This run uses the ASAP7 PDK with modified .lib files. The gates' delay, capacitance and power values were changed, so the results differ from those of the original ASAP7. The other PDK files (.lef, .gds, wire RC) are unchanged.

`config.mk`:
```
export PLATFORM = asap7
export DESIGN_NAME = ll_req_arbiter
export DESIGN_NICKNAME = d
export VERILOG_FILES = /design/src/rtl/ll_req_arbiter.sv
export SDC_FILE = /design/constraint.sdc
export NUM_CORES = 1
export LEC_CHECK = 0
export BC_NLDM_LIB_FILES = /design/modified/asap7sc7p5t_AO_RVT_FF_nldm_211120.lib /design/modified/asap7sc7p5t_INVBUF_RVT_FF_nldm_220122.lib /design/modified/asap7sc7p5t_OA_RVT_FF_nldm_211120.lib /design/modified/asap7sc7p5t_SIMPLE_RVT_FF_nldm_211120.lib /design/modified/asap7sc7p5t_SEQ_RVT_FF_nldm_220123.lib
export BUFFER_PORTS_ARGS = -buffer_cell BUFx2_ASAP7_75t_R
export CAP_MARGIN = 15
export CORE_ASPECT_RATIO = 0.5
export CORE_UTILIZATION = 45
export CORNER = BC
export CTS_BUF_LIST = BUFx16f_ASAP7_75t_R
export DETAILED_ROUTE_END_ITERATION = 10
export GPL_TIMING_DRIVEN = 0
export PLACE_DENSITY = 0.74
export REMOVE_ABC_BUFFERS = 1
export SLEW_MARGIN = 20
export SYNTH_ARGS = -nofsm -noshare
export SYNTH_HDL_FRONTEND = slang
export SYNTH_SLANG_ARGS = --single-unit
```
`constraint.sdc`:
```
# times in ps, capacitances in fF
create_clock -name clk -period 450 [get_ports clk]
set_clock_uncertainty 15 [all_clocks]
set_input_delay 22.5 -clock clk [delete_from_list [all_inputs] [get_ports clk]]
set_output_delay 22.5 -clock clk [all_outputs]
set_load 1 [all_outputs]
```
`src/rtl/ll_req_arbiter.sv`:
```
// ll_req_arbiter
// Round-robin front end that shares the single linked-list engine request
// port between NUM_REQ requesters. One request is in flight at a time. The
// arbiter waits for engine completion or a watchdog expiry before it grants
// again, and returns a one-cycle done or timeout pulse to the owner. A
// requester can hold a lock to run an uninterrupted sequence of operations.
//
// Handshake semantics (both ports):
//   A transfer happens on a rising clk edge where valid and ready are both
//   high. Valid, once raised by the arbiter (eng_req_vld), stays high with
//   stable fields until the matching ready is seen. Ready (rq_rdy) is a
//   combinational one-hot grant: it never depends on itself and is low
//   outside IDLE and while reset_n is low.

module ll_req_arbiter #(
  parameter int NUM_REQ = 4,
  parameter int OP_WD   = 3,
  parameter int SPEC_WD = 3,
  parameter int LL_WD   = 2,
  parameter int POS_WD  = 4,
  parameter int DATA_WD = 8,
  parameter int TMO_CYC = 255,
  localparam int IDX_WD = (NUM_REQ > 1) ? $clog2(NUM_REQ) : 1
) (
  input  logic                       clk,
  input  logic                       reset_n,
  // requester side
  input  logic [NUM_REQ-1:0]         rq_vld,
  input  logic [NUM_REQ-1:0]         rq_lock,
  input  logic [NUM_REQ*OP_WD-1:0]   rq_op,
  input  logic [NUM_REQ*SPEC_WD-1:0] rq_spec,
  input  logic [NUM_REQ*LL_WD-1:0]   rq_ll,
  input  logic [NUM_REQ*POS_WD-1:0]  rq_pos,
  input  logic [NUM_REQ*DATA_WD-1:0] rq_data,
  output logic [NUM_REQ-1:0]         rq_rdy,
  output logic [NUM_REQ-1:0]         rq_done,
  output logic [NUM_REQ-1:0]         rq_timeout,
  // engine side
  output logic                       eng_req_vld,
  output logic [OP_WD-1:0]           eng_op,
  output logic [SPEC_WD-1:0]         eng_spec,
  output logic [LL_WD-1:0]           eng_ll,
  output logic [POS_WD-1:0]          eng_pos,
  output logic [DATA_WD-1:0]         eng_data,
  input  logic                       eng_intf_ready,
  input  logic                       eng_resp_cmpltd,
  // status
  output logic                       busy,
  output logic [IDX_WD-1:0]          owner,
  output logic [7:0]                 tmo_err_cnt,
  output logic [1:0]                 state_dbg
);

  typedef enum logic [1:0] {
    S_IDLE  = 2'd0,
    S_ISSUE = 2'd1,
    S_WAIT  = 2'd2
  } state_t;

  // Last WAIT_CMPL count value before the watchdog fires.
  localparam logic [7:0] TMO_LAST = 8'(TMO_CYC - 1);

  state_t              state;
  logic [IDX_WD-1:0]   rr_ptr;
  logic                lock_actv;
  logic [IDX_WD-1:0]   lock_id;
  logic [7:0]          tmo_cnt;

  logic [NUM_REQ-1:0]  lock_mask;
  logic [NUM_REQ-1:0]  elig;
  logic                win_found;
  logic [IDX_WD-1:0]   win_idx;
  logic [IDX_WD-1:0]   cand_idx;
  int                  cand;
  logic                xfer;

  assign busy      = (state != S_IDLE);
  assign state_dbg = state;

  // Restrict eligibility to the lock holder while a lock is active.
  always_comb begin
    lock_mask          = '0;
    lock_mask[lock_id] = 1'b1;
    elig               = lock_actv ? (rq_vld & lock_mask) : rq_vld;
  end

  // Round-robin search starting one past the last grant, with wrap.
  always_comb begin
    win_found = 1'b0;
    win_idx   = '0;
    cand      = 0;
    cand_idx  = '0;
    for (int k = 1; k <= NUM_REQ; k++) begin
      cand     = (int'(rr_ptr) + k) % NUM_REQ;
      cand_idx = IDX_WD'(cand);
      if (!win_found && elig[cand_idx]) begin
        win_found = 1'b1;
        win_idx   = cand_idx;
      end
    end
  end

  // One-hot grant, only in IDLE and never while reset is asserted.
  always_comb begin
    rq_rdy = '0;
    if (reset_n && (state == S_IDLE) && win_found) begin
      rq_rdy[win_idx] = 1'b1;
    end
  end

  assign xfer = |rq_rdy;

  // Main sequencer: accept, issue to the engine, then wait for completion or watchdog.
  always_ff @(posedge clk or negedge reset_n) begin
    if (!reset_n) begin
      state       <= S_IDLE;
      rr_ptr      <= IDX_WD'(NUM_REQ - 1);
      lock_actv   <= 1'b0;
      lock_id     <= '0;
      tmo_cnt     <= '0;
      tmo_err_cnt <= '0;
      owner       <= '0;
      eng_req_vld <= 1'b0;
      eng_op      <= '0;
      eng_spec    <= '0;
      eng_ll      <= '0;
      eng_pos     <= '0;
      eng_data    <= '0;
      rq_done     <= '0;
      rq_timeout  <= '0;
    end else begin
      rq_done    <= '0;
      rq_timeout <= '0;
      case (state)
        S_IDLE: begin
          if (xfer) begin
            eng_req_vld <= 1'b1;
            eng_op      <= rq_op[int'(win_idx)*OP_WD +: OP_WD];
            eng_spec    <= rq_spec[int'(win_idx)*SPEC_WD +: SPEC_WD];
            eng_ll      <= rq_ll[int'(win_idx)*LL_WD +: LL_WD];
            eng_pos     <= rq_pos[int'(win_idx)*POS_WD +: POS_WD];
            eng_data    <= rq_data[int'(win_idx)*DATA_WD +: DATA_WD];
            owner       <= win_idx;
            rr_ptr      <= win_idx;
            lock_actv   <= rq_lock[win_idx];
            lock_id     <= win_idx;
            state       <= S_ISSUE;
          end
        end
        S_ISSUE: begin
          // Completion strobes are meaningless before the engine accepted the request.
          if (eng_intf_ready) begin
            eng_req_vld <= 1'b0;
            tmo_cnt     <= '0;
            state       <= S_WAIT;
          end
        end
        S_WAIT: begin
          // Completion wins over a watchdog expiry in the same cycle.
          if (eng_resp_cmpltd) begin
            rq_done[owner] <= 1'b1;
            state          <= S_IDLE;
          end else if (tmo_cnt == TMO_LAST) begin
            rq_timeout[owner] <= 1'b1;
            if (tmo_err_cnt != 8'hFF) begin
              tmo_err_cnt <= tmo_err_cnt + 8'd1;
            end
            lock_actv <= 1'b0;
            state     <= S_IDLE;
          end else begin
            tmo_cnt <= tmo_cnt + 8'd1;
          end
        end
        default: begin
          state       <= S_IDLE;
          eng_req_vld <= 1'b0;
        end
      endcase
    end
  end

endmodule

```
`asap7_excerpts/config.mk`:
```
# From asap7/config.mk (excerpt)
# The design's config.mk overrides what is set with ?=.
export DONT_USE_CELLS          = *x1p*_ASAP7* *xp*_ASAP7*
export DONT_USE_CELLS          += SDF* ICG*
export PLACE_DENSITY ?= 0.60
export MIN_ROUTING_LAYER       ?= M2
export MIN_CLK_ROUTING_LAYER   ?= M4
export MAX_ROUTING_LAYER       ?= M7
```
`asap7_excerpts/tech.lef`:
```
# From asap7/lef/asap7_tech_1x_201209.lef (excerpt)
LAYER M1
  TYPE ROUTING ;
  DIRECTION VERTICAL ;
  PITCH 0.036 ;
  WIDTH 0.018 ;
END M1
LAYER M2
  TYPE ROUTING ;
  DIRECTION HORIZONTAL ;
  WIDTH 0.018 ;
  PITCH 0.045 0.036 ;
END M2
LAYER M3
  TYPE ROUTING ;
  DIRECTION VERTICAL ;
  PITCH 0.036 ;
  WIDTH 0.018 ;
END M3
LAYER M4
  TYPE ROUTING ;
  DIRECTION HORIZONTAL ;
  PITCH 0.048 ;
  WIDTH 0.024 ;
END M4
LAYER M5
  TYPE ROUTING ;
  DIRECTION VERTICAL ;
  PITCH 0.048 ;
  WIDTH 0.024 ;
END M5
LAYER M6
  TYPE ROUTING ;
  DIRECTION HORIZONTAL ;
  PITCH 0.064 ;
  WIDTH 0.032 ;
END M6
LAYER M7
  TYPE ROUTING ;
  DIRECTION VERTICAL ;
  PITCH 0.064 ;
  WIDTH 0.032 ;
  TYPE ROUTING ;
  DIRECTION VERTICAL ;
END M7
# From asap7/lef/asap7sc7p5t_28_R_1x_220121a.lef (excerpt)
SITE asap7sc7p5t
  CLASS CORE ;
  SIZE 0.054 BY 0.270 ;
END asap7sc7p5t
```
`asap7_excerpts/setRC.tcl`:
```
# From asap7/setRC.tcl (excerpt)
# Resistance in kohm and capacitance in fF, per um of wire. Final timing uses extracted values instead.
set_layer_rc -layer M2 -resistance 4.62311E-02 -capacitance 1.84542E-01
set_layer_rc -layer M3 -resistance 3.63251E-02 -capacitance 1.53955E-01
set_layer_rc -layer M4 -resistance 2.03083E-02 -capacitance 1.89434E-01
set_layer_rc -layer M5 -resistance 1.93005E-02 -capacitance 1.71593E-01
set_layer_rc -layer M6 -resistance 1.18619E-02 -capacitance 1.76146E-01
set_layer_rc -layer M7 -resistance 1.25311E-02 -capacitance 1.47030E-01
set_wire_rc -signal -resistance 3.23151E-02 -capacitance 1.73323E-01
set_wire_rc -clock -resistance 5.13971E-02 -capacitance 1.44549E-01
```
`asap7_excerpts/modified/cells.lib`:
```
/* modified .lib (not the original values) */
/* An excerpt, not the whole library; the values are the modified ones that the flow read. Cells:
   for some kinds of gate, the type with the most total area after synthesis (run 1). Some cells of
   the worst setup path after layout (run 1) are included. Some of that path's arcs have their delay
   table, with only the index points near the path's slews and loads. Where several tables fit an
   arc's edges, the slowest sets its delay; tables that set no delay on this path are left out.
   Further tables are examples, with their first few index points only. Units and nominal
   conditions, the same in each file, are given once. Other cells, attributes and tables are
   omitted. */
/* /design/modified/asap7sc7p5t_AO_RVT_FF_nldm_211120.lib (modified) */
library (asap7sc7p5t_AO_RVT_FF_nldm_211120) {
  delay_model : table_lookup;
  capacitive_load_unit (1,ff);
  leakage_power_unit : "1pW";
  time_unit : "1ps";
  voltage_unit : "1V";
  nom_voltage : 0.77;
  lu_table_template (delay_template_7x7_x1) {
    variable_1 : input_net_transition;
    variable_2 : total_output_net_capacitance;
  }
  cell (AO21x1_ASAP7_75t_R) {
    area : 0.08748;
    leakage_power () {
      value : 95.9577;
    }
    pin (Y) {
      direction : output;
      function : "(A1 * A2) + (B)";
      max_capacitance : 46.08;
      timing () {
        related_pin : "B";
        timing_sense : positive_unate;
        timing_type : combinational;
        when : "(!A1 * A2)";
        cell_fall (delay_template_7x7_x1) {
          index_1 ("5, 10, 20");
          index_2 ("0.72, 1.44");
          values ( \
            "20.3808, 23.3497", \
            "21.897, 24.8681", \
            "24.7374, 27.7382" \
          );
        }
      }
    }
    pin (A1) {
      direction : input;
      capacitance : 0.731609;
    }
    pin (A2) {
      direction : input;
      capacitance : 0.748324;
    }
    pin (B) {
      direction : input;
      capacitance : 0.748666;
    }
  }
  cell (AO221x1_ASAP7_75t_R) {
    area : 0.1458;
    pin (Y) {
      direction : output;
      function : "(A1 * A2) + (B1 * B2) + (C)";
      max_capacitance : 46.08;
      timing () {
        related_pin : "B1";
        timing_sense : positive_unate;
        timing_type : combinational;
        when : "(A1 * !A2 * B2 * !C)";
        cell_fall (delay_template_7x7_x1) {
          index_1 ("10, 20, 40");
          index_2 ("5.76, 11.52");
          values ( \
            "46.7212, 65.3239", \
            "50.4205, 69.0469", \
            "56.993, 75.4722" \
          );
        }
      }
    }
    pin (A1) {
      direction : input;
      capacitance : 0.61879;
    }
    pin (A2) {
      direction : input;
      capacitance : 0.57845;
    }
    pin (B1) {
      direction : input;
      capacitance : 0.673113;
    }
    pin (B2) {
      direction : input;
      capacitance : 0.634351;
    }
    pin (C) {
      direction : input;
      capacitance : 0.630606;
    }
  }
}
/* /design/modified/asap7sc7p5t_INVBUF_RVT_FF_nldm_220122.lib (modified) */
library (asap7sc7p5t_INVBUF_RVT_FF_nldm_211120) {
  lu_table_template (delay_template_7x7_x1) {
    variable_1 : input_net_transition;
    variable_2 : total_output_net_capacitance;
  }
  cell (BUFx2_ASAP7_75t_R) {
    area : 0.0729;
    leakage_power () {
      value : 70.4527;
    }
    pin (Y) {
      direction : output;
      function : "A";
      max_capacitance : 92.16;
    }
    pin (A) {
      direction : input;
      capacitance : 0.640517;
    }
  }
  cell (BUFx3_ASAP7_75t_R) {
    area : 0.08748;
    pin (Y) {
      direction : output;
      function : "A";
      max_capacitance : 92.16;
      timing () {
        related_pin : "A";
        timing_sense : positive_unate;
        timing_type : combinational;
        cell_fall (delay_template_7x7_x1) {
          index_1 ("5, 10, 20");
          index_2 ("1.44, 2.88, 5.76");
          values ( \
            "14.0016, 15.8536, 18.9774", \
            "15.8576, 17.7109, 20.827", \
            "19.4045, 21.2535, 24.3754" \
          );
        }
      }
    }
    pin (A) {
      direction : input;
      capacitance : 0.769799;
    }
  }
  cell (INVx1_ASAP7_75t_R) {
    area : 0.04374;
    leakage_power () {
      value : 38.8133;
    }
    pin (Y) {
      direction : output;
      function : "!A";
      max_capacitance : 46.08;
      timing () {
        related_pin : "A";
        timing_sense : negative_unate;
        timing_type : combinational;
        cell_rise (delay_template_7x7_x1) {
          index_1 ("5, 10, 20");
          index_2 ("0.72, 1.44");
          values ( \
            "4.06697, 5.61338", \
            "5.22433, 6.9302", \
            "6.86221, 9.12813" \
          );
        }
      }
    }
    pin (A) {
      direction : input;
      capacitance : 0.929854;
    }
  }
}
/* /design/modified/asap7sc7p5t_OA_RVT_FF_nldm_211120.lib (modified) */
library (asap7sc7p5t_OA_RVT_FF_nldm_211120) {
  lu_table_template (delay_template_7x7_x1) {
    variable_1 : input_net_transition;
    variable_2 : total_output_net_capacitance;
  }
  power_lut_template (power_template_7x7_x1) {
    variable_1 : input_transition_time;
    variable_2 : total_output_net_capacitance;
  }
  cell (OA211x2_ASAP7_75t_R) {
    area : 0.11664;
    pin (Y) {
      direction : output;
      function : "(A1 * B * C) + (A2 * B * C)";
      max_capacitance : 92.16;
      timing () {
        related_pin : "B";
        timing_sense : positive_unate;
        timing_type : combinational;
        when : "(A1 * A2 * C)";
        cell_fall (delay_template_7x7_x1) {
          index_1 ("10, 20, 40, 80");
          index_2 ("5.76, 11.52, 23.04");
          values ( \
            "41.5364, 50.7352, 67.5022", \
            "45.2968, 54.5597, 71.3245", \
            "53.6035, 62.8068, 79.3762", \
            "67.865, 77.2193, 94.0282" \
          );
        }
      }
    }
    pin (A1) {
      direction : input;
      capacitance : 0.660223;
    }
    pin (A2) {
      direction : input;
      capacitance : 0.695911;
    }
    pin (B) {
      direction : input;
      capacitance : 0.533161;
    }
    pin (C) {
      direction : input;
      capacitance : 0.545658;
    }
  }
  cell (OA21x2_ASAP7_75t_R) {
    area : 0.10206;
    leakage_power () {
      value : 106.554;
    }
    pin (Y) {
      direction : output;
      function : "(A1 * B) + (A2 * B)";
      max_capacitance : 92.16;
      internal_power () {
        related_pin : "B";
        when : "(!A1 * A2)";
        rise_power (power_template_7x7_x1) {
          index_1 ("5, 10");
          index_2 ("1.44, 2.88, 5.76");
          values ( \
            "0.4422, 0.462664, 0.485468", \
            "0.430184, 0.44929, 0.473306" \
          );
        }
      }
    }
    pin (A1) {
      direction : input;
      capacitance : 0.754396;
    }
    pin (A2) {
      direction : input;
      capacitance : 0.791158;
    }
    pin (B) {
      direction : input;
      capacitance : 0.776312;
    }
  }
  cell (OA33x2_ASAP7_75t_R) {
    area : 0.1458;
    pin (Y) {
      direction : output;
      function : "(A1 * B1) + (A1 * B2) + (A1 * B3) + (A2 * B1) + (A2 * B2) + (A2 * B3) + (A3 * B1) + (A3 * B2) + (A3 * B3)";
      max_capacitance : 92.16;
      timing () {
        related_pin : "A3";
        timing_sense : positive_unate;
        timing_type : combinational;
        when : "(!A1 * !A2 * B1 * B2 * B3)";
        cell_fall (delay_template_7x7_x1) {
          index_1 ("40, 80");
          index_2 ("2.88, 5.76, 11.52");
          values ( \
            "49.4822, 55.3028, 64.8794", \
            "61.177, 67.1099, 76.8534" \
          );
        }
      }
    }
    pin (A1) {
      direction : input;
      capacitance : 0.705808;
    }
    pin (A2) {
      direction : input;
      capacitance : 0.670277;
    }
    pin (A3) {
      direction : input;
      capacitance : 0.748521;
    }
    pin (B1) {
      direction : input;
      capacitance : 0.747661;
    }
    pin (B2) {
      direction : input;
      capacitance : 0.723963;
    }
    pin (B3) {
      direction : input;
      capacitance : 0.791638;
    }
  }
}
/* /design/modified/asap7sc7p5t_SIMPLE_RVT_FF_nldm_211120.lib (modified) */
library (asap7sc7p5t_SIMPLE_RVT_FF_nldm_250407) {
  lu_table_template (delay_template_7x7) {
    variable_1 : input_net_transition;
    variable_2 : total_output_net_capacitance;
  }
  power_lut_template (power_template_7x7) {
    variable_1 : input_transition_time;
    variable_2 : total_output_net_capacitance;
  }
  cell (AND2x2_ASAP7_75t_R) {
    area : 0.08748;
    pin (Y) {
      direction : output;
      function : "(A * B)";
      max_capacitance : 92.16;
      timing () {
        related_pin : "A";
        timing_sense : positive_unate;
        timing_type : combinational;
        cell_fall (delay_template_7x7) {
          index_1 ("5, 10, 20, 40, 80");
          index_2 ("1.44, 2.88, 5.76");
          values ( \
            "18.1903, 20.9655, 25.6828", \
            "20.2825, 23.0577, 27.7807", \
            "24.3733, 27.1499, 31.8779", \
            "30.8504, 33.7495, 38.5804", \
            "40.0242, 43.1653, 48.1848" \
          );
        }
      }
    }
    pin (A) {
      direction : input;
      capacitance : 0.548561;
    }
    pin (B) {
      direction : input;
      capacitance : 0.559701;
    }
  }
  cell (AND3x1_ASAP7_75t_R) {
    area : 0.08748;
    cell_leakage_power : 112.199;
    leakage_power () {
      value : 112.199;
    }
    pin (Y) {
      direction : output;
      function : "(A * B * C)";
      max_capacitance : 46.08;
      internal_power () {
        related_pin : "C";
        rise_power (power_template_7x7) {
          index_1 ("5, 10");
          index_2 ("0.72, 1.44");
          values ( \
            "0.517839, 0.531901", \
            "0.502569, 0.51648" \
          );
        }
      }
    }
    pin (A) {
      direction : input;
      capacitance : 0.633722;
    }
    pin (B) {
      direction : input;
      capacitance : 0.594074;
    }
    pin (C) {
      direction : input;
      capacitance : 0.626054;
    }
  }
  cell (NAND3x1_ASAP7_75t_R) {
    area : 0.16038;
    cell_leakage_power : 93.8802;
    leakage_power () {
      value : 93.8802;
    }
    pin (Y) {
      direction : output;
      function : "(!A) + (!B) + (!C)";
      max_capacitance : 46.08;
      timing () {
        related_pin : "A";
        timing_sense : negative_unate;
        timing_type : combinational;
        cell_rise (delay_template_7x7) {
          index_1 ("5, 10");
          index_2 ("0.72, 1.44");
          values ( \
            "6.06017, 7.89373", \
            "7.41964, 9.20916" \
          );
        }
      }
    }
    pin (A) {
      direction : input;
      capacitance : 1.90371;
    }
    pin (B) {
      direction : input;
      capacitance : 1.85183;
    }
    pin (C) {
      direction : input;
      capacitance : 1.78677;
    }
  }
  cell (NOR2x1_ASAP7_75t_R) {
    area : 0.08748;
    cell_leakage_power : 37.157;
    leakage_power () {
      value : 37.157;
    }
    pin (Y) {
      direction : output;
      function : "(!A * !B)";
      max_capacitance : 46.08;
      timing () {
        related_pin : "A";
        timing_sense : negative_unate;
        timing_type : combinational;
        cell_rise (delay_template_7x7) {
          index_1 ("5, 10, 20");
          index_2 ("0.72, 1.44, 2.88");
          values ( \
            "6.45256, 8.24906, 11.7628", \
            "7.61158, 9.46542, 12.9967", \
            "9.10477, 11.3151, 15.2389" \
          );
        }
      }
    }
    pin (A) {
      direction : input;
      capacitance : 1.23107;
    }
    pin (B) {
      direction : input;
      capacitance : 1.24773;
    }
  }
  cell (OR3x1_ASAP7_75t_R) {
    area : 0.08748;
    cell_leakage_power : 82.2716;
    leakage_power () {
      value : 82.2716;
    }
    pin (Y) {
      direction : output;
      function : "(A) + (B) + (C)";
      max_capacitance : 46.08;
      timing () {
        related_pin : "A";
        timing_sense : positive_unate;
        timing_type : combinational;
        cell_rise (delay_template_7x7) {
          index_1 ("5, 10");
          index_2 ("0.72, 1.44");
          values ( \
            "7.48915, 9.04958", \
            "8.54415, 10.1066" \
          );
        }
      }
    }
    pin (A) {
      direction : input;
      capacitance : 0.889025;
    }
    pin (B) {
      direction : input;
      capacitance : 0.833934;
    }
    pin (C) {
      direction : input;
      capacitance : 0.878924;
    }
  }
  cell (TIEHIx1_ASAP7_75t_R) {
    area : 0.04374;
    cell_leakage_power : 1.04646;
    leakage_power () {
      value : 1.04646;
    }
    pin (H) {
      direction : output;
      function : "1";
    }
  }
  cell (XNOR2x2_ASAP7_75t_R) {
    area : 0.16038;
    cell_leakage_power : 168.258;
    leakage_power () {
      value : 168.258;
    }
    pin (Y) {
      direction : output;
      function : "(A * B) + (!A * !B)";
      max_capacitance : 92.16;
      timing () {
        related_pin : "A";
        timing_sense : non_unate;
        timing_type : combinational;
        cell_rise (delay_template_7x7) {
          index_1 ("5, 10, 20");
          index_2 ("1.44, 2.88");
          values ( \
            "20.5279, 22.7727", \
            "21.6718, 23.9219", \
            "23.6738, 25.921" \
          );
        }
      }
    }
    pin (A) {
      direction : input;
      capacitance : 1.39609;
    }
    pin (B) {
      direction : input;
      capacitance : 1.3085;
    }
  }
}
/* /design/modified/asap7sc7p5t_SEQ_RVT_FF_nldm_220123.lib (modified) */
library (asap7sc7p5t_SEQ_RVT_FF_nldm_220123) {
  lu_table_template (delay_template_7x7) {
    variable_1 : input_net_transition;
    variable_2 : total_output_net_capacitance;
  }
  power_lut_template (passive_power_template_7x1) {
    variable_1 : input_transition_time;
  }
  cell (DFFASRHQNx1_ASAP7_75t_R) {
    area : 0.37908;
    leakage_power () {
      value : 198.298;
    }
    pin (QN) {
      direction : output;
      function : "IQN";
      max_capacitance : 46.08;
      timing () {
        related_pin : "CLK";
        timing_sense : non_unate;
        timing_type : rising_edge;
        cell_fall (delay_template_7x7) {
          index_1 ("5, 10, 20, 40");
          index_2 ("1.44, 2.88");
          values ( \
            "33.1614, 38.3404", \
            "34.4219, 39.6015", \
            "36.7146, 41.9013", \
            "40.115, 45.2941" \
          );
        }
      }
    }
    pin (CLK) {
      direction : input;
      capacitance : 0.639003;
      internal_power () {
        when : "(!D * !RESETN * !SETN * !QN)";
        rise_power (passive_power_template_7x1) {
          index_1 ("5, 10, 20");
          values ( \
            "0.464955, 0.458227, 0.451711" \
          );
        }
      }
    }
    pin (D) {
      direction : input;
      capacitance : 0.791755;
    }
    pin (RESETN) {
      direction : input;
      capacitance : 1.01969;
    }
    pin (SETN) {
      direction : input;
      capacitance : 1.47886;
    }
    ff (IQN,IQNN) {
      clear : "!SETN";
      clocked_on : "CLK";
      next_state : "!D";
      preset : "!RESETN";
    }
  }
}
```
(results with the modified .lib)
Word-level counts from Yosys, hierarchy flattened
Index checks and enable logic that the tools add are counted.
{"block": "totals", "reg_bits": 52, "in_bits": 92, "out_inout_bits": 46}
{"block": "classes", "addsub": 6, "n_mul": 1, "order_cmp": 8, "eq_ne": 10, "n_shift": 5, "muxes": 45, "n_bitwise": 3, "n_reduce_logical": 21}
{"op": "indexed part select 12 x 32 -> 3 bit", "n": 1}
{"op": "indexed part select 32 x 6 -> 8 bit", "n": 1}
{"op": "two-way mux 4 bit", "n": 7}
{"op": "two-way mux 8 bit", "n": 3}
{"op": "less-than comparator 2 x 3 -> 1 bit, second input constant", "n": 6}
{"op": "adder 8 x 1 -> 8 bit, second input constant", "n": 2}
{"op": "two-way mux 1 bit", "n": 16}
{"op": "two-way mux 2 bit", "n": 8}
{"op": "case mux 8 bit (2 select lines)", "n": 1}
{"op": "indexed part select 16 x 5 -> 4 bit", "n": 1}
{"op": "AND reduction 4 bit", "n": 3}
{"op": "indexed part select 12 x 5 -> 3 bit", "n": 1}
{"op": "binary-select mux 1 bit (select 2 bit)", "n": 5}
{"op": "inequality test 2 bit, second input constant", "n": 5}
{"op": "== test 8 bit, second input constant", "n": 1}
{"op": "inequality test 8 bit, second input constant", "n": 1}
{"op": "indexed part select 8 x 4 -> 2 bit", "n": 1}
{"op": "logical AND 1 bit", "n": 7}
{"op": "case mux 2 bit (3 select lines)", "n": 1}
{"op": "AND reduction 3 bit", "n": 2}
{"op": "nonzero test 2 bit", "n": 3}
{"op": "adder 2 x 1 -> 2 bit, second input constant", "n": 2}
{"op": "adder 2 bit, second input constant", "n": 2}
{"op": "bitwise AND 4 bit", "n": 1}
{"op": "other kinds (13)", "n": 18}

Depth between registers and ports, before layout
Gate-level depths: netlist (run 1).
{"block": "logic_depth", "word_depth": 26, "depth_mapped": 12, "depth_no_buf": 8}

Least setup slack after synthesis (run 1)
OpenSTA, ideal clock, no wires.
{"block": "synth_path", "path_kind": "register to register", "start": "register rr_ptr[0]", "end": "register eng_data[2]", "setup_time_ps": 12.4, "arrival_ps": 343.8, "required_time_ps": 422.6, "slack_ps": 78.8, "stages_incl_launch_ff": 12, "path_cell_list": "DFFASRHQNx1 INVx1 BUFx4f AO21x2 AOI221x1 OA33x2 OA211x2 BUFx6f NAND2x2 BUFx6f AO21x1 AO221x2"}
{"block": "synth_between", "elab_chain_cells": 20, "word_cells_on_any_way": 36, "cone_classes": "add/sub (4); order compare (2); shift (1); mux (19); reduce/logical (10)"}
{"element": "from (decl)", "line": "64", "rtl": "logic [IDX_WD-1:0] rr_ptr;"}
{"element": "from (signal assigned)", "line": "117", "rtl": "rr_ptr <= IDX_WD'(NUM_REQ - 1);"}
{"element": "from (signal assigned)", "line": "144", "rtl": "rr_ptr <= win_idx;"}
{"element": "adder 2 x 1 -> 2 bit", "line": "94", "rtl": "cand = (int'(rr_ptr) + k) % NUM_REQ;"}
{"element": "binary-select mux 1 bit (select 2 bit)", "line": "96", "rtl": "if (!win_found && elig[cand_idx]) begin"}
{"element": "two-way mux 1 bit (implied by the code)", "line": "96"}
{"element": "two-way mux 1 bit", "line": "96"}
{"element": "zero test 1 bit", "line": "96"}
{"element": "logical AND 1 bit", "line": "96"}
{"element": "two-way mux 1 bit", "line": "96"}
{"element": "zero test 1 bit", "line": "96"}
{"element": "[4 not listed]"}
{"element": "two-way mux 2 bit", "line": "96"}
{"element": "less-than comparator 2 x 3 -> 1 bit (implied by the code) / >= comparator 2 x 1 -> 1 bit (equally long branches)", "line": "107", "rtl": "rq_rdy[win_idx] = 1'b1;"}
{"element": "logical AND 1 bit (implied by the code)", "line": "107"}
{"element": "two-way mux 1 bit (implied by the code)", "line": "107"}
{"element": "demux 1 bit (select 2 bit)", "line": "107"}
{"element": "two-way mux 4 bit", "line": "106", "rtl": "if (reset_n && (state == S_IDLE) && win_found) begin"}
{"element": "OR reduction 4 bit", "line": "111", "rtl": "assign xfer = |rq_rdy;"}
{"element": "AND reduction 2 bit (no source line)"}
{"element": "to (signal assigned)", "line": "142", "rtl": "eng_data <= rq_data[int'(win_idx)*DATA_WD +: DATA_WD];"}
{"element": "to (decl)", "line": "44", "rtl": "output logic [DATA_WD-1:0] eng_data,"}
Parallel ways exist; a longest one is shown, timed or not. The select of a mux whose other input is x is not followed.
A chain may end at the register's enable or synchronous reset.

Worst setup path in the final report (run 1)
{"block": "layout_path", "start": "register rr_ptr[0]", "end": "output rq_rdy[1]"}
{"block": "layout_between", "elab_chain_cells": 18, "word_cells_on_any_way": 33, "cone_classes": "add/sub (4); order compare (2); mux (19); reduce/logical (8)"}
{"element": "adder 2 x 1 -> 2 bit", "line": "94"}
{"element": "binary-select mux 1 bit (select 2 bit)", "line": "96"}
{"element": "two-way mux 1 bit (implied by the code)", "line": "96"}
{"element": "two-way mux 1 bit", "line": "96"}
{"element": "zero test 1 bit", "line": "96"}
{"element": "logical AND 1 bit", "line": "96"}
{"element": "two-way mux 1 bit", "line": "96"}
{"element": "zero test 1 bit", "line": "96"}
{"element": "[2 not listed]"}
{"element": "zero test 1 bit", "line": "96"}
{"element": "logical AND 1 bit", "line": "96"}
{"element": "two-way mux 2 bit", "line": "96"}
{"element": "less-than comparator 2 x 3 -> 1 bit (implied by the code) / >= comparator 2 x 1 -> 1 bit (equally long branches)", "line": "107"}
{"element": "logical AND 1 bit (implied by the code)", "line": "107"}
{"element": "two-way mux 1 bit (implied by the code)", "line": "107"}
{"element": "demux 1 bit (select 2 bit)", "line": "107"}
{"element": "two-way mux 4 bit *", "line": "106"}
{"element": "to (decl)", "line": "35", "rtl": "output logic [NUM_REQ-1:0] rq_rdy,"}
Every way passes the cells marked *; elsewhere a longest branch is shown, timed or not. The select of a mux whose other input is x is not followed.

Use of the excerpt's cells after synthesis (run 1)
{"cell_type": "DFFASRHQNx1", "n": 52, "area_um2": 19.712}
{"cell_type": "OA21x2", "n": 37, "area_um2": 3.776}
{"cell_type": "AND3x1", "n": 40, "area_um2": 3.499}
{"cell_type": "AND2x2", "n": 34, "area_um2": 2.974}
{"cell_type": "OR3x1", "n": 24, "area_um2": 2.100}
{"cell_type": "INVx1", "n": 47, "area_um2": 2.056}
{"cell_type": "AO21x1", "n": 19, "area_um2": 1.662}
{"cell_type": "OA211x2", "n": 14, "area_um2": 1.633}
{"cell_type": "BUFx2", "n": 21, "area_um2": 1.531}
{"cell_type": "AO221x1", "n": 10, "area_um2": 1.458}
{"cell_type": "XNOR2x2", "n": 6, "area_um2": 0.962}
{"cell_type": "NAND3x1", "n": 5, "area_um2": 0.802}
{"cell_type": "NOR2x1", "n": 6, "area_um2": 0.525}
{"cell_type": "BUFx3", "n": 3, "area_um2": 0.262}
{"cell_type": "OA33x2", "n": 1, "area_um2": 0.146}
{"cell_type": "TIEHIx1", "n": 1, "area_um2": 0.044}
{"cell_type": "other types (21)", "n": 66, "area_um2": 8.179}
{"cell_type": "total", "n": 386, "area_um2": 51.322}

Cell delays on the worst setup path of the routed design (run 1)
Loads are pin plus wire capacitance. Wire resistance can move a delay away from a plain table lookup.
{"block": "layout_path_start", "path_kind": "register to output", "launch_clock_arrival_ps": 37.9}
{"cell_type": "DFFASRHQNx1", "pins": "CLK -> QN", "edges": "rise -> fall", "input_wire_delay_ps": 0.0, "input_slew_ps": 11.9, "load_cap_fF": 1.92, "arc_delay_ps": 36.5}
{"cell_type": "BUFx3", "pins": "A -> Y", "edges": "fall -> fall", "input_wire_delay_ps": 0.1, "input_slew_ps": 18.3, "load_cap_fF": 2.33, "arc_delay_ps": 19.8}
{"cell_type": "AND2x2", "pins": "A -> Y", "edges": "fall -> fall", "input_wire_delay_ps": 0.4, "input_slew_ps": 9.0, "load_cap_fF": 1.53, "arc_delay_ps": 20.0}
{"cell_type": "AO21x1", "pins": "B -> Y", "edges": "fall -> fall", "input_wire_delay_ps": 0.1, "input_slew_ps": 9.2, "load_cap_fF": 0.80, "arc_delay_ps": 22.0}
{"cell_type": "AO221x1", "pins": "B1 -> Y", "edges": "fall -> fall", "input_wire_delay_ps": 0.1, "input_slew_ps": 11.5, "load_cap_fF": 7.79, "arc_delay_ps": 52.8}
{"cell_type": "OA33x2", "pins": "A3 -> Y", "edges": "fall -> fall", "input_wire_delay_ps": 1.1, "input_slew_ps": 62.0, "load_cap_fF": 3.97, "arc_delay_ps": 57.9}
{"cell_type": "OA211x2", "pins": "B -> Y", "edges": "fall -> fall", "input_wire_delay_ps": 0.4, "input_slew_ps": 24.3, "load_cap_fF": 17.77, "arc_delay_ps": 63.7}
{"cell_type": "AND2x2", "pins": "A -> Y", "edges": "fall -> fall", "input_wire_delay_ps": 1.3, "input_slew_ps": 65.7, "load_cap_fF": 5.01, "arc_delay_ps": 43.2}
{"cell_type": "AND2x2", "pins": "A -> Y", "edges": "fall -> fall", "input_wire_delay_ps": 0.7, "input_slew_ps": 22.2, "load_cap_fF": 0.96, "arc_delay_ps": 24.1}
{"cell_type": "BUFx2", "pins": "A -> Y", "edges": "fall -> fall", "input_wire_delay_ps": 0.1, "input_slew_ps": 9.3, "load_cap_fF": 1.37, "arc_delay_ps": 16.9}
{"block": "layout_path_end", "arrival_ps": 399.3, "required_time_ps": 412.5, "slack_ps": 13.2}

(results with the modified .lib)
==> impl_metrics.ini, run 1 <==
[final_layout]
finalInstanceArea_sq_um = 66.54
nNetsFinal = 661
fin_cells = 624
final_core_util_pct = 60.59
antennaDiodeCount = 0
area_growth_pct = 29.66
layout-drive-gt1-share_pct = 48.25

[routing]
drt_iter0_drc = 106
m2Wirelength_um = 489
ant_nets = 0
wl_per_cell_um = 2.021
drt_first_pass_iters = 4
wl_mm = 1.261
vias_per_cell = 7.115
vias = 4440
drc_errors = 0
dr_wl_m4_um = 125
wl_m3_um = 538

[place]
io_buffers = 137
dp_cells = 601
dp_slack_ps = -13.66
gp_congestion = 0.5632
dp_hpwl_um = 882.1
dpl_cell_area_sq_um = 62.94

[synth]
async_reset_ff_share_pct = 100.0
yosysTopAreaCell = DFFASRHQNx1
netlist_area_sq_um = 51.32
synth.distinct_cells = 37
synth_area_leaders = DFFASRHQNx1, OA21x2, AND3x1, AND2x2, OR3x1
yosys-top-cells-count = DFFASRHQNx1, INVx1, AND3x1
synthFlopType = DFFASRHQNx1
syn_inst = 386
synth_top_cell_area_share_pct = 38.41
yosysWarnings = 1
seq_area_frac_synth_pct = 38.41
syn_area_per_cell_sq_um = 0.1330
ys_seq_elements = 52
yosysMostFrequentCell = DFFASRHQNx1

[timing]
setup_viol = 0
fin_hold_ws_ps = 0.9399
layout_setup_ws_ps = 13.24
tns_ps = 0
post-route-min-period_ps = 436.8
hold_viol_final = 0
maxSlewViolCount = 0
rsz0062_at_grt = no
tightest_slew_ps = 168.8
max_freq_ghz = 2.290
finalCritPeriodShare_pct = 97.06
slew_headroom_pct = 47.26

[pwr]
p_int_mw = 1.193
ir_worst_vdd_mv = 8.593
p_total_mw = 1.904
power_density_nw_per_um2 = 28610
p_leak_nw = 39.88
swShare_pct = 37.34
p_switching_mw = 0.7110
clkPwrFrac_pct = 10.4
seq_power_share_pct = 19.1
power_frac_comb_pct = 70.5

[setup_path]
required_ps = 413
critPathMaxFanout = 20
worstPathArrival_ps = 399
r2r_start = rr_ptr[0]
startpoint_type = flop
critPathCaptureType = output port
critPathLaunch = rr_ptr[0]
crit_type = flop to output port

[floorplanning]
die_x_um = 17.10
start_util_pct = 46.73
dieArea_sq_um = 163.3
rows = 27
coreArea_sq_um = 109.8
die_h_um = 9.551
io_pins = 138

[grt]
grt_pass1_vias = 4185
overflow = 0
grt_usage_pct = 9.357
grt_max_degree = 56
grt_pass1_wl_mm = 1.991

[cts]
tritoncts = done
cts_sinks = 52
clockRootBuffer = BUFx16f
clk_path_buf_depth = 2
cts_made_buffers = 5
cts_max_level = 2
clkSlewWorstSetupHoldPaths_ps = 13
worstSkewPairLatency_ps = 39

[flow_run]
maxCapViolCount = 0

[status]
status = completed

[hold_path]
hold_class = primary input to asynchronous set/reset pin
-- placed cells by master, fill, tap and decap left out, types with 7 or more instances in the layout --
cell,netlist,routed
AO221x1,10,9
OR3x1,24,24
OA211x2,14,15
BUFx2,21,144
AND2x2,34,34
OA21x2,37,37
AO32x1,7,7
AND4x1,13,13
INVx1,47,48
DFFASRHQNx1,52,52
TIEHIx1,1,52
AO21x1,19,19
AND3x1,40,39
-- final cells by class --
cell class	count	area [sq um]
tap	54	1.575
clock buffer	5	1.604
sequential	52	19.71
multi-input combinational	258	27.29
tie	52	2.274
fill	609	43.29
clock inverter	3	0.2187
inverter	47	2.056
timing repair buffer	153	11.81
-- cells by family after synthesis --
family	synth area share [%]
compound gates	24.49
xor+xnor	3.125
buf+inv	8.807
flops	38.41
other cells	0.08523
simple gates	25.09
-- registers in the layout (all words and copies together), names as in the netlist --
register and cells:
eng_data 8, eng_ll 2, eng_op 3, eng_pos 4, eng_req_vld 1, eng_spec 3
lock_actv 1, lock_id 2, rq_done 4, rq_timeout 4, rr_ptr 2, state_dbg 2
tmo_cnt 8, tmo_err_cnt 8
-- critical path, cell delays in order (launching register included) --
cell and delay [ps]:
DFFASRHQNx1 37, BUFx3 20, AND2x2 20, AO21x1 22
AO221x1 53, OA33x2 58, OA211x2 64, AND2x2 43
AND2x2 24, BUFx2 17
-- what timing repair did --
action,4_1_cts,5_1_grt
endpoints found under the setup margin,21,2
cloned,1,0
hold buffers,6,1
setup buffers,3,2
gates resized for setup,1,2
pin swaps,1,0
hold endpoints to repair,6,15
-- worst paths after layout --
check	end	slack [ps]	cells after the start
worst max-delay path	rq_rdy[1]	13	9
worst min-delay path	eng_pos[2]	0.9	2
worst min register to register	lock_id[0]	26	1
min in group clk	eng_data[7]	6	3
worst max register to register	eng_data[2]	47	9
max in group asynchronous	rq_done[1]	324	4
-- power by group through the flow --
stage | Combinational (mW) | Sequential, mW | Clock, mW
floorplan | 1.09 | 0.370 | 0
global placement | 1.29 | 0.374 | 0
detailed placement | 1.30 | 0.375 | 0
CTS | 1.32 | 0.364 | 0.199
global route | 1.39 | 0.367 | 0.205
finish | 1.34 | 0.363 | 0.198
-- metal layers --
layer	GRT usage [%]	share of wire (%)
M2	21.11	39
M3	16.77	43
M4	3.803	9.9
M5	4.421	8.5
M6	0	0
M7	0	0
Note: power is estimated with default switching activity, not from simulation.
==> inputs of run 2 (changes only) <==
Settings changed: ABC_AREA from default to 1, PLACE_DENSITY 0.74 to 0.73.
(results with the modified .lib)
==> run 2 against run 1 <==
Area after synthesis is 17% higher. Clock-buffer cell count is the same. Largest cell class unchanged. Clock power rose by 2%. Routed wire length is 0.24% higher. Critical path depth grew 2.
==> impl_metrics.ini, run 2 <==
[setup_path]
crit_slowest_cell = NAND2x2
crit_type = flop to output port
reg2reg_to = eng_data[6]
worstPathCellList = INVx2 -> NAND3x1 -> NAND2x1 -> NOR2x1 -> NOR2x1 -> NAND2x2 -> NAND3x2 -> NAND2x2 -> NOR2x1 -> AND2x2 -> BUFx2
critPathMostFrequentCell = NOR2x1
critPathCaptureType = output port
r2r_slack_ps = 20
startpoint_type = flop
worstPathArrival_ps = 398
cp_slowest_stage_delay_ps = 73
required_ps = 413
critPathMaxFanout = 35
r2r_start = rr_ptr[0]
crit_family = simple AND/OR/NAND/NOR gates
critical_path_buf_inv_count = 2
r2r_cells = 12

[floorplanning]
die_h_um = 10.16
io_pins = 138
die_x_um = 18.32
rows = 29
dieArea_sq_um = 186.0
coreArea_sq_um = 127.3
start_util_pct = 47.06

[cts]
cts_sinks = 52
cts_max_level = 2
clk_path_buf_depth = 2
worstSkewPairLatency_ps = 40
clockRootBuffer = BUFx16f
cts_setup_buffers = 0
clkSlewWorstSetupHoldPaths_ps = 13
cts_made_buffers = 5
tritoncts = done

[synth]
yosysTopAreaCell = DFFASRHQNx1
syn_area_per_cell_sq_um = 0.1264
yosysMostFrequentCell = NOR2x1
netlist_area_sq_um = 59.90
synth_top_cell_area_share_pct = 32.91
synthFlopType = DFFASRHQNx1
yosysWarnings = 1
syn_inst = 474
synth.distinct_cells = 29
synth_area_leaders = DFFASRHQNx1, NAND3x1, NOR2x1, NAND2x1, INVx1
yosys-top-cells-count = NOR2x1, INVx1, NAND2x1
async_reset_ff_share_pct = 100.0
ys_seq_elements = 52
seq_area_frac_synth_pct = 32.91

[routing]
dr_wl_m4_um = 105
drc_errors = 0
vias = 4649
wl_per_cell_um = 1.665
vias_per_cell = 6.125
drt_iter0_drc = 61
wl_mm = 1.264
ant_nets = 0
wl_m3_um = 579
drt_first_pass_iters = 3
m2Wirelength_um = 467

[grt]
grt_usage_pct = 8.263
grt_max_degree = 59
grt_pass1_vias = 4726
grt_pass1_wl_mm = 2.027
overflow = 0

[place]
io_buffers = 137
gp_congestion = 0.5615
dp_hpwl_um = 925.3

[timing]
hold_viol_final = 0
max_freq_ghz = 2.297
slew_headroom_pct = 52.77
tns_ps = 0
maxSlewViolCount = 0
setup_viol = 0
tightest_slew_ps = 151.1
rsz0062_at_grt = no
finalCritPeriodShare_pct = 96.73
post-route-min-period_ps = 435.3

[final_layout]
antennaDiodeCount = 0
final_common_cell = BUFx2
area_growth_pct = 29.72
reg_top3 = eng_data (8), tmo_cnt (8), tmo_err_cnt (8)
layout-drive-gt1-share_pct = 33.81
nNetsFinal = 792
final_core_util_pct = 61.05
layout_common_cells = BUFx2, NOR2x1, INVx1, NAND2x1, NAND3x1

[status]
status = completed

[flow_run]
maxCapViolCount = 0

[pwr]
ir_worst_vdd_mv = 7.964
power_density_nw_per_um2 = 26360
p_leak_nw = 40.56

[hold_path]
hold_class = primary input to asynchronous set/reset pin
[run 2: cell types whose count changed in the layout (fill, tap and decap cells not counted), sizes merged, moves of 8 or more]
cell   change
OR4       +28
OA211     -15
AND4      -12
NOR2      +81
AO221     -13
NAND2     +75
BUF       +36
OA21      -34
NAND3     +57
AND3      -26
OR3       -23
AO21       -8
INV       +38
AND2      -28
[run 2: timing repair]
action	4_1_cts	5_1_grt
resized for setup	0	0
endpoints found under the hold margin	17	14
hold buffers	48	2
endpoints found under the setup margin	0	7
[run 2: worst reg2reg max path, stage by stage (launching register included)]
cell and delay [ps]:
DFFASRHQNx1 62, INVx2 30, NAND3x1 27, NAND3x1 10, NAND2x1 18, NAND2x1 15
NAND2x2 38, NAND2x2 46, NAND2x1 83, NOR2x1 23, OR4x1 23, NAND3x1 10
BUFx2 18
[run 2: logic make-up (layout without fill, tap and decap cells)]
family,Yosys count,count (layout),synth area share [%]
compound gates,19,19,3.067
xor+xnor,8,8,2.142
buf+inv,107,282,10.22
flops,52,52,32.91
other cells,1,52,0.07303
simple gates,287,288,51.58
[run 2: how the worst max path moves through the flow]
stage / endpoint / start / cells after the start
floorplan: eng_data[0] / rr_ptr[0] / 10
global placement: eng_pos[3] / rr_ptr[0] / 11
detailed placement: rq_rdy[3] / rr_ptr[0] / 10
CTS: rq_rdy[3] / rr_ptr[0] / 10
global route: rq_rdy[1] / rr_ptr[0] / 11
finish: rq_rdy[1] / rr_ptr[0] / 11
[run 2: layout make-up]
| type | instances | area (sq um) |
|---|---|---|
| clock buffers | 5 | 1.604 |
| clock inverters | 3 | 0.2479 |
| fillers | 759 | 49.57 |
| inverters | 85 | 3.849 |
| multi-input cells | 315 | 34.10 |
| flip-flops and latches | 52 | 19.71 |
| well taps | 58 | 1.691 |
| tie cells | 52 | 2.274 |
| repair buffers | 189 | 14.22 |
[run 2: routing by layer]
metal,GRT usage [%],vias to the layer above
M6,0,2
M5,3.903,6
M7,0,-
M1,-,1877
M2,16.87,2410
M3,16.44,252
M4,3.309,102
[run 2: report_power, final]
group | switching, mW | total [mW] | internal (mW)
Sequential | 0.0505 | 0.364 | 0.314
Clock | 0.0856 | 0.202 | 0.116
Combinational | 0.890 | 1.48 | 0.592
Total | 1.03 | 2.05 | 1.02
[run 2: per-stage QoR]
step           setup slack, ps  total power, mW  cells  area [sq um]  hold slack [ps]
2_1_floorplan            84.43            1.556    503         59.85           -13.65
3_3_place_gp             48.91            1.747    698         71.53            21.02
3_5_place_dp             45.30            1.751    698         71.53            21.33
4_1_cts                  1.276            2.038    754         76.88           0.7481
5_1_grt                 0.2361            2.114    759         77.70            1.133
6_report                 14.73            2.048    759         77.70           0.7224
==> inputs of run 3 (changes only) <==
Clock period 450 ps to 470 ps, I/O delays scaled along.
(results with the modified .lib)
==> run 3 against run 2 <==
Sequential power down 4%. Worst setup slack better by 0.79 ps. First-iteration DRC count up 6.6%. Largest cell class unchanged. Design area down 0.21%. Critical path depth down 1. Cell count down 0.26%. Clock-buffer cell count unchanged. Global-route usage about the same. Worst hold slack better by 0.81 ps.
==> impl_metrics.ini, run 3 (same netlist as run 2, synthesis figures left out) <==
[status]
status = completed

[routing]
drt_iter0_drc = 65
ant_nets = 0
m2Wirelength_um = 456
wl_per_cell_um = 1.641
wl_mm = 1.242
drt_first_pass_iters = 3
vias = 4635
drc_errors = 0
vias_per_cell = 6.123
dr_wl_m4_um = 105
wl_m3_um = 568

[final_layout]
nNetsFinal = 790
final_core_util_pct = 60.92
finalInstanceArea_sq_um = 77.54
antennaDiodeCount = 0
layout-drive-gt1-share_pct = 33.76
multi_input_area_sq_um = 34.02
reg_top3 = eng_data (8), tmo_cnt (8), tmo_err_cnt (8)
layout_common_cells = BUFx2, NOR2x1, INVx1, NAND2x1, NAND3x1
area_growth_pct = 29.45
seq_area_sq_um = 19.71
fill_cells = 760
final_common_cell = BUFx2

[setup_path]
crit_type = flop to output port
worstPathArrival_ps = 416
required_ps = 432
startpoint_type = flop
critPathMaxFanout = 32
critPathCaptureType = output port

[floorplanning]
dieArea_sq_um = 186.0
coreArea_sq_um = 127.3
io_pins = 138
die_x_um = 18.32
start_util_pct = 47.06
rows = 29
die_h_um = 10.16

[pwr]
power_density_nw_per_um2 = 25100
ir_worst_vdd_mv = 7.481
p_leak_nw = 40.46
p_total_mw = 1.946

[flow_run]
maxCapViolCount = 0

[timing]
tns_ps = 0
maxSlewViolCount = 0
hold_viol_final = 0
fin_hold_ws_ps = 1.530
tightest_slew_ps = 163.2
rsz0062_at_grt = no
max_freq_ghz = 2.200
post-route-min-period_ps = 454.5
slew_headroom_pct = 48.99
finalCritPeriodShare_pct = 96.70
setup_viol = 0

[grt]
grt_max_degree = 59
grt_pass1_wl_mm = 2.026
overflow = 0
grt_usage_pct = 8.259
grt_pass1_vias = 4720

[place]
gp_congestion = 0.5615
dpl_cell_area_sq_um = 71.53
io_buffers = 137
dp_hpwl_um = 925.3

[cts]
tritoncts = done
cts_sinks = 52
worstSkewPairLatency_ps = 40
clkSlewWorstSetupHoldPaths_ps = 13
cts_made_buffers = 5
clockRootBuffer = BUFx16f
cts_resized = 0
cts_max_level = 2
clk_path_buf_depth = 2

[hold_path]
hold_class = primary input to asynchronous set/reset pin
==> run 3: cell count changes in the layout (fill, tap and decap cells not counted) <==
| cell | previous run | this run |
|---|---|---|
| BUFx2 | 187 | 186 |
| NAND2x1 | 72 | 71 |
==> run 3: routing by layer <==
layer | part of all wire (%) | global-route usage (%) | vias to the layer above
M7 | 0 | 0 | -
M1 | - | - | 1872
M2 | 37 | 16.89 | 2414
M6 | 0 | 0 | 2
M5 | 8.9 | 3.903 | 4
M3 | 46 | 16.41 | 235
M4 | 8.5 | 3.309 | 108
==> run 3: critical path, stage by stage, from the launching register on <==
cell and delay, ps:
DFFASRHQNx1 62, INVx2 30, NAND3x1 25, NAND3x1 10
NAND2x1 18, NAND2x1 15, NAND2x2 37, NAND2x2 41
NAND2x2 70, AND2x2 36, BUFx2 16
==> run 3: cell type report <==
class	instances	area share (%)
inverters	85	4.964
flip-flops and latches	52	25.42
multi-input cells	314	43.87
well taps	58	2.181
tie cells	52	2.933
clock buffers	5	2.068
repair buffers	188	18.24
clock inverters	3	0.3197
==> run 3: path summary, 6_finish.rpt <==
check,startpoint,to,slack (ps),depth (start not counted)
setup / recovery,rr_ptr[0],rq_rdy[3],16,10
hold / removal,reset_n,tmo_cnt[1],2,3
setup reg to reg,rr_ptr[0],eng_pos[0],32,13
hold reg to reg,eng_req_vld,eng_req_vld,21,1
max in group asynchronous,reset_n,eng_data[5],391,4
min in group clk,eng_intf_ready,state_dbg[0],2,4
==> run 3: per-stage QoR <==
stage	worst slack (ps)	instances
after detailed placement	64.30	698
final	15.52	757
after global routing	1.659	757
after global placement	68.91	698
after floorplan	104.4	503
after CTS	20.28	753
==> run 3: timing repair <==
action                    CTS  global route
setup buffers               0             0
hold endpoints to repair   17            14
hold buffers               47             2
==> run 3: power by group <==
group | internal, mW | total [mW] | switching (mW)
sequential | 0.301 | 0.349 | 0.0483
clock | 0.111 | 0.193 | 0.0818
combinational | 0.564 | 1.40 | 0.841
total | 0.975 | 1.95 | 0.971
